`src/rtl/btn_evt_pkg.sv`:
```
// Shared event codes and width helpers for the button debounce/event scanner.
package btn_evt_pkg;

  typedef logic [1:0] evt_code_t;

  localparam evt_code_t EVT_NONE    = 2'd0;
  localparam evt_code_t EVT_PRESS   = 2'd1;
  localparam evt_code_t EVT_RELEASE = 2'd2;
  localparam evt_code_t EVT_LONG    = 2'd3;

  function automatic int dcnt_w(input int debc_ticks);
    return $clog2(debc_ticks + 1);
  endfunction

  function automatic int lcnt_w(input int long_ticks);
    return $clog2(long_ticks + 1);
  endfunction

  function automatic int ptr_w(input int n);
    return (n < 2) ? 1 : $clog2(n);
  endfunction

endpackage

```
`src/rtl/evt_fifo.sv`:
```
// Synchronous FIFO with a registered head: a write into an empty FIFO shows at the head 1 clk later.
// Pop only takes effect while the head is valid; a push into a full FIFO is accepted only alongside a pop.
module evt_fifo #(
  parameter int WIDTH = 3,
  parameter int DEPTH = 4
) (
  input  logic             clk,
  input  logic             rst_n,
  input  logic             i_push,
  input  logic [WIDTH-1:0] i_push_dat,
  output logic             o_full,
  input  logic             i_pop,
  output logic             o_empty,
  output logic [WIDTH-1:0] o_head_dat
);

  localparam int AW = $clog2(DEPTH);
  localparam int CW = $clog2(DEPTH + 1);

  logic [WIDTH-1:0] r_mem [DEPTH];
  logic [AW-1:0]    r_wr_ptr;
  logic [AW-1:0]    r_rd_ptr;
  logic [CW-1:0]    r_cnt;
  logic             r_head_vld;
  logic [WIDTH-1:0] r_head_dat;

  logic             w_full;
  logic             w_pop;
  logic             w_wr;
  logic [AW-1:0]    w_rd_nxt;
  logic [CW-1:0]    w_cnt_pop;

  assign w_full    = (r_cnt == CW'(DEPTH));
  assign w_pop     = i_pop & r_head_vld;
  assign w_wr      = i_push & (~w_full | w_pop);
  assign w_rd_nxt  = w_pop ? r_rd_ptr + AW'(1) : r_rd_ptr;
  assign w_cnt_pop = w_pop ? r_cnt - CW'(1) : r_cnt;

  // Head reloads from the post-pop read slot; a same-cycle write becomes visible next cycle.
  always_ff @(posedge clk or negedge rst_n) begin
    if (!rst_n) begin
      for (int i = 0; i < DEPTH; i++) r_mem[i] <= '0;
      r_wr_ptr   <= '0;
      r_rd_ptr   <= '0;
      r_cnt      <= '0;
      r_head_vld <= 1'b0;
      r_head_dat <= '0;
    end else begin
      if (w_wr) begin
        r_mem[r_wr_ptr] <= i_push_dat;
        r_wr_ptr        <= r_wr_ptr + AW'(1);
      end
      r_rd_ptr   <= w_rd_nxt;
      r_cnt      <= w_cnt_pop + CW'(w_wr);
      r_head_vld <= (w_cnt_pop != '0);
      r_head_dat <= (w_cnt_pop != '0) ? r_mem[w_rd_nxt] : '0;
    end
  end

  assign o_full     = w_full;
  assign o_empty    = ~r_head_vld;
  assign o_head_dat = r_head_dat;

endmodule

```
`src/rtl/btn_event_ctrl.sv`:
```
// Round-robin debounce + long-press scanner for N buttons feeding an event FIFO (valid/ready).
// Events are written 1 clk after the servicing tick; a full FIFO without a pop drops the event and sets evt_ovf.
module btn_event_ctrl
  import btn_evt_pkg::*;
#(
  parameter int N          = 4,
  parameter int TICK_DIV   = 1000,
  parameter int DEBC_TICKS = 10,
  parameter int LONG_TICKS = 500,
  parameter int FIFO_DEPTH = 4
) (
  input  logic                 clk,
  input  logic                 rst_n,
  input  logic [N-1:0]         btn_raw,
  output logic [N-1:0]         btn_state,
  output logic                 evt_valid,
  input  logic                 evt_ready,
  output logic [$clog2(N)-1:0] evt_ch,
  output evt_code_t            evt_code,
  output logic                 evt_ovf,
  input  logic                 ovf_clr
);

  localparam int PW = ptr_w(N);
  localparam int DW = dcnt_w(DEBC_TICKS);
  localparam int LW = lcnt_w(LONG_TICKS);
  localparam int TW = $clog2(TICK_DIV);
  localparam int FW = PW + 2;

  logic [N-1:0]  r_sync1;
  logic [N-1:0]  r_sync2;
  logic [TW-1:0] r_pcnt;
  logic [PW-1:0] r_ptr;
  logic [N-1:0]  r_stable;
  logic [DW-1:0] r_dcnt [N];
  logic [LW-1:0] r_lcnt [N];
  logic [N-1:0]  r_long_done;
  logic          r_push_vld;
  logic [PW-1:0] r_push_ch;
  evt_code_t     r_push_code;
  logic          r_ovf;

  logic          w_tick;
  logic          w_sample;
  logic          w_stable;
  logic [DW-1:0] w_dcnt_inc;
  logic [LW-1:0] w_lcnt_inc;
  logic [DW-1:0] w_dcnt_nxt;
  logic [LW-1:0] w_lcnt_nxt;
  logic          w_long_nxt;
  logic          w_flip;
  logic          w_evt;
  evt_code_t     w_evt_code;
  logic          w_full;
  logic          w_empty;
  logic          w_pop;
  logic          w_ovf;
  logic [FW-1:0] w_head;

  assign w_tick     = (r_pcnt == TW'(TICK_DIV - 1));
  assign w_sample   = r_sync2[r_ptr];
  assign w_stable   = r_stable[r_ptr];
  assign w_dcnt_inc = r_dcnt[r_ptr] + DW'(1);
  assign w_lcnt_inc = r_lcnt[r_ptr] + LW'(1);

  // Next state of the channel under the scan pointer; a flip pre-empts the long-press count.
  always_comb begin
    w_dcnt_nxt = '0;
    w_lcnt_nxt = r_lcnt[r_ptr];
    w_long_nxt = r_long_done[r_ptr];
    w_flip     = 1'b0;
    w_evt      = 1'b0;
    w_evt_code = EVT_NONE;
    if (w_sample != w_stable) begin
      if (w_dcnt_inc == DW'(DEBC_TICKS)) begin
        w_flip = 1'b1;
      end else begin
        w_dcnt_nxt = w_dcnt_inc;
      end
    end
    if (w_flip) begin
      w_lcnt_nxt = '0;
      w_long_nxt = 1'b0;
      w_evt      = 1'b1;
      w_evt_code = w_stable ? EVT_RELEASE : EVT_PRESS;
    end else if (w_stable && !r_long_done[r_ptr]) begin
      w_lcnt_nxt = w_lcnt_inc;
      if (w_lcnt_inc == LW'(LONG_TICKS)) begin
        w_long_nxt = 1'b1;
        w_evt      = 1'b1;
        w_evt_code = EVT_LONG;
      end
    end
  end

  always_ff @(posedge clk or negedge rst_n) begin
    if (!rst_n) begin
      r_sync1     <= '0;
      r_sync2     <= '0;
      r_pcnt      <= '0;
      r_ptr       <= '0;
      r_stable    <= '0;
      r_long_done <= '0;
      for (int i = 0; i < N; i++) begin
        r_dcnt[i] <= '0;
        r_lcnt[i] <= '0;
      end
      r_push_vld  <= 1'b0;
      r_push_ch   <= '0;
      r_push_code <= EVT_NONE;
    end else begin
      r_sync1    <= btn_raw;
      r_sync2    <= r_sync1;
      r_pcnt     <= w_tick ? '0 : r_pcnt + TW'(1);
      r_push_vld <= w_tick & w_evt;
      if (w_tick) begin
        r_ptr              <= (r_ptr == PW'(N - 1)) ? '0 : r_ptr + PW'(1);
        r_stable[r_ptr]    <= w_stable ^ w_flip;
        r_dcnt[r_ptr]      <= w_dcnt_nxt;
        r_lcnt[r_ptr]      <= w_lcnt_nxt;
        r_long_done[r_ptr] <= w_long_nxt;
        r_push_ch          <= r_ptr;
        r_push_code        <= w_evt_code;
      end
    end
  end

  assign w_pop = ~w_empty & evt_ready;
  assign w_ovf = r_push_vld & w_full & ~w_pop;

  always_ff @(posedge clk or negedge rst_n) begin
    if (!rst_n) begin
      r_ovf <= 1'b0;
    end else if (w_ovf) begin
      r_ovf <= 1'b1;
    end else if (ovf_clr) begin
      r_ovf <= 1'b0;
    end
  end

  evt_fifo #(
    .WIDTH (FW),
    .DEPTH (FIFO_DEPTH)
  ) u_fifo (
    .clk        (clk),
    .rst_n      (rst_n),
    .i_push     (r_push_vld),
    .i_push_dat ({r_push_ch, r_push_code}),
    .o_full     (w_full),
    .i_pop      (w_pop),
    .o_empty    (w_empty),
    .o_head_dat (w_head)
  );

  assign btn_state = r_stable;
  assign evt_valid = ~w_empty;
  assign evt_ch    = w_head[FW-1:2];
  assign evt_code  = w_head[1:0];
  assign evt_ovf   = r_ovf;

endmodule
```
`config.mk`:
```
export PLATFORM = asap7
export DESIGN_NAME = btn_event_ctrl
export DESIGN_NICKNAME = d
export VERILOG_FILES = /design/src/rtl/btn_evt_pkg.sv /design/src/rtl/evt_fifo.sv /design/src/rtl/btn_event_ctrl.sv
export SDC_FILE = /design/constraint.sdc
export NUM_CORES = 1
export LEC_CHECK = 0
export ABC_CLOCK_PERIOD_IN_PS = 250
export BUFFER_PORTS_ARGS = -buffer_cell BUFx3_ASAP7_75t_R
export CAP_MARGIN = 20
export CORE_ASPECT_RATIO = 0.75
export CORE_UTILIZATION = 35
export CORNER = BC
export CTS_BUF_LIST = BUFx4_ASAP7_75t_R BUFx8_ASAP7_75t_R
export CTS_CLUSTER_DIAMETER = 10
export DETAILED_ROUTE_END_ITERATION = 6
export GPL_TIMING_DRIVEN = 0
export PLACE_DENSITY = 0.53
export SLEW_MARGIN = 0
export SYNTH_ARGS = -nofsm -noshare
export SYNTH_HDL_FRONTEND = slang
export SYNTH_SLANG_ARGS = --single-unit
export TNS_END_PERCENT = 100
```
`constraint.sdc`:
```
# times in ps, capacitances in fF
create_clock -name clk -period 250 [get_ports clk]
set_clock_uncertainty 20 [all_clocks]
set_input_delay 37.5 -clock clk [delete_from_list [all_inputs] [get_ports clk]]
set_output_delay 37.5 -clock clk [all_outputs]
set_load 1 [all_outputs]
```
==> metrics.csv <==
stage,metric,value,unit
route,wl_m3,898,um
sta,maxSlewViolCount,0,
sta,setup_viol,63,
sta,finalCritPeriodShare,111,%
final_layout,fill_cells,1233,
logic_synthesis,ys_warn_count,1,
clock_tree,clock_latency,60,ps
critical_path,r2r_start,r_ptr[1]$_DFFE_PN0P_,
critical_path,crit_arrival,301,ps
clock_tree,cts_max_path_buffers,2,
clock_tree,clockRootBuffer,BUFx4,
logic_synthesis,synth_flop_cell,DFFASRHQNx1,
route,postRouteAntennaNets,0,
critical_path,cpMostUsedCell,BUFx12f,
critical_path,rrSetupSlack,-27,ps
sta,finalHoldViolations,1,
logic_synthesis,synth.most_common_cell,DFFASRHQNx1,
sta,maxSlewHeadroom,63.1,%
floorplan,die-area,321,sq um
logic_synthesis,synth.distinct_cells,41,
logic_synthesis,synthesis.area,88.4,sq um
grt,grt_pass1_wl,3030,um
final_layout,final_nets,811,
final_layout,final_layout_size_suffix_gt1_share,38.4,%
place,portBuffers,17,
critical_path,crit_buf_inv,3,
outcome,violations,"hold timing, setup timing",
logic_synthesis,yosys-top-cells-area,"DFFASRHQNx1 49%, AO21x1 7.0%, NOR2x1 5.0%",
sta,rsz0062_at_grt,true,
critical_path,slowest_stage,DFFASRHQNx1,
critical_path,r2r_cells,10,
route,via_per_inst,6.76,
floorplan,die_w,20.3,um
critical_path,critPathTopFamily,simple AND/OR/NAND/NOR gates,
logic_synthesis,synthArstFlopShare,100,%
logic_synthesis,ys_seq_area_share,48.9,%
logic_synthesis,syn_area_per_cell,0.150,sq um
floorplan,rows,50,
outcome,status,"finished, violations left",
logic_synthesis,ys_ff_latch,114,
sta,fin_crit,277,ps
route,first_iter_violations,125,
clock_tree,numClockSinks,114,
worst_hold_path,hold_path_class,primary input to asynchronous set/reset pin,
sta,max_freq,3.61,GHz
critical_path,worstPathCellList,BUFx6f > BUFx12f > BUFx12f > AND2x4 > AO211x2 > NAND2x2 > AND5x1 > AND4x2 > AO21x2 > OA21x2,
power,p_leak,69.1,nW
route,routed_wl,1950,um
route,drt-m2-wl,871,um
place,dp_hpwl,1290,um
final_layout,syn_to_final_growth,26.1,%
sta,holdWs,-1.16,ps
logic_synthesis,synth.top_cell.area_share,48.9,%
critical_path,cpPeakStageDelay,42,ps
place,gp_congestion,0.572,
critical_path,cp_max_fo,8,
route,wl_m4,150,um
critical_path,cp-end-kind,register,
critical_path,critical_path_class,register to register,
final_layout,final_core_util,45.1,%
floorplan,pin_count,18,
clock_tree,cts_tree,built,
logic_synthesis,netlist_instances,589,
logic_synthesis,yosys-top-cells-count,"114 x DFFASRHQNx1, 71 x AO21x1, 55 x INVx1",
critical_path,required,274,ps
route,firstDrtPassIters,4,
power,power.density,13400,nW/um^2
critical_path,start_kind,register,
floorplan,core,247,sq um
grt,grt_overflow,0,
clock_tree,clk_pin_slew,12,ps
grt,grt_max_degree,56,
grt,grt_util_all_layers,7.71,%
grt,grt_pass1_vias,5735,
route,vias,6194,
critical_path,reg2reg_to,r_long_done[3]$_DFFE_PN0P_,
route,wl_per_cell,2.13,um
floorplan,die_y,15.8,um
logic_synthesis,yosys.area.top_type,DFFASRHQNx1,
final_layout,antennaDiodeCount,0,
clock_tree,cts_buffers,17,
sta,worstMarginPinSlew,118,ps
route,drc,0,
clock_tree,cts_htree_levels,4,
run,cap_violations,0,
sta,fin_ws,-26.8,ps
power,irDropWorstVdd,4610,uV
floorplan,start_util,35.8,%
==> report_power, final <==
part | internal (mW) | switching [mW]
sequential | 0.496 | 0.0178
clock | 0.362 | 0.323
combinational | 0.159 | 0.139
==> cell type report <==
| cell class | count | area (sq um) | area share, % |
|---|---|---|---|
| Tap cell | 100 | 2.92 | 2.62 |
| Multi-Input combinational cell | 387 | 41.6 | 37.3 |
| Inverter | 56 | 2.48 | 2.22 |
| Timing Repair Buffer | 84 | 8.05 | 7.22 |
| Clock buffer | 19 | 3.18 | 2.85 |
| Sequential cell | 114 | 43.2 | 38.8 |
| Buffer | 29 | 3.82 | 3.43 |
| Clock inverter | 13 | 1.21 | 1.09 |
| Tie cell | 114 | 4.99 | 4.47 |
==> worst reg2reg max path: cells and delay by family, from the launching register on <==
kind,cells,stage delay [ps]
AO/OA/AOI/OAI,3,60
flip-flops,1,42
AND/OR/NAND/NOR,4,87
buffers and inverters,3,53
==> logic make-up (layout without fill, tap and decap cells) <==
logic type | Yosys count | count (layout) | synth area share, %
flip-flops | 114 | 114 | 48.9
buffers and inverters | 87 | 201 | 6.24
AND/OR/NAND/NOR | 211 | 211 | 21.8
XOR/XNOR | 22 | 22 | 4.03
AO/OA/AOI/OAI | 154 | 154 | 18.9
other | 1 | 114 | 0.0495
==> layer usage <==
metal | vias to the layer above | track usage, % | share of wire, %
M1 | 2269 | - | -
M3 | 317 | 14.3 | 46
M5 | 0 | 1.68 | 1.7
M7 | - | 0 | 0
M6 | 0 | 0 | 0
M4 | 37 | 2.40 | 7.7
M2 | 3571 | 19.5 | 45
==> worst max path at each step <==
stage / startpoint / endpoint / slack (ps) / depth (start not counted)
6_report: r_ptr[1]$_DFFE_PN0P_ / r_long_done[3]$_DFFE_PN0P_ / -27 / 10
3_5_place_dp: r_ptr[0]$_DFFE_PN0P_ / r_push_code[0]$_DFFE_PN0P_ / -50 / 9
5_1_grt: r_ptr[1]$_DFFE_PN0P_ / r_long_done[3]$_DFFE_PN0P_ / -32 / 10
4_1_cts: r_ptr[1]$_DFFE_PN0P_ / r_long_done[3]$_DFFE_PN0P_ / -26 / 10
2_1_floorplan: r_ptr[1]$_DFFE_PN0P_ / r_long_done[0]$_DFFE_PN0P_ / -12 / 10
3_3_place_gp: r_ptr[0]$_DFFE_PN0P_ / r_push_code[0]$_DFFE_PN0P_ / -49 / 9
==> cells in the final DEF (no fill, tap or decap), types with 6 or more instances in the layout <==
cell,n
DFFASRHQNx1,114
AND2x2,40
OR3x1,10
INVx1,54
OA21x2,17
AO21x1,69
NOR2x2,7
INVx5,8
TIEHIx1,114
BUFx4f,6
BUFx8,17
AND2x4,12
XNOR2x2,11
BUFx2,32
NOR2x1,43
OR2x2,9
XOR2x2,9
BUFx3,48
BUFx6f,22
AOI21x1,17
AO211x2,6
OA211x2,30
NAND2x1,42
AND3x4,6
AND3x1,22
==> flip-flops by register name, indices dropped and copies added (netlist names), 3 cells and up <==
register / flops
r_lcnt: 36
r_dcnt: 16
u_fifo.r_mem: 16
r_pcnt: 10
btn_state: 4
r_long_done: 4
r_sync1: 4
r_sync2: 4
u_fifo.o_head_dat: 4
u_fifo.r_cnt: 3
==> per-stage QoR <==
stage	instances	total power [mW]	TNS, ps	setup WS [ps]	area, sq um
floorplan	702	0.752	-212	-12.3	94.2
finish	916	1.50	-1084	-26.8	111
global placement	819	0.810	-1906	-48.8	98.6
CTS	913	1.51	-895	-25.7	111
global route	916	1.54	-1379	-31.6	111
detailed placement	821	0.815	-1978	-49.6	99.2
==> what timing repair did <==
| action | in CTS | in global routing |
|---|---|---|
| setup buffers | 30 | 5 |
| pin swaps | 17 | 18 |
| endpoints found under the hold margin | 56 | 0 |
| resized for setup | 61 | 5 |
| endpoints found under the setup margin | 64 | 64 |
| hold buffers | 25 | 0 |
| cloned | 5 | 0 |
No activity file was read; power rests on OpenSTA's default activity.
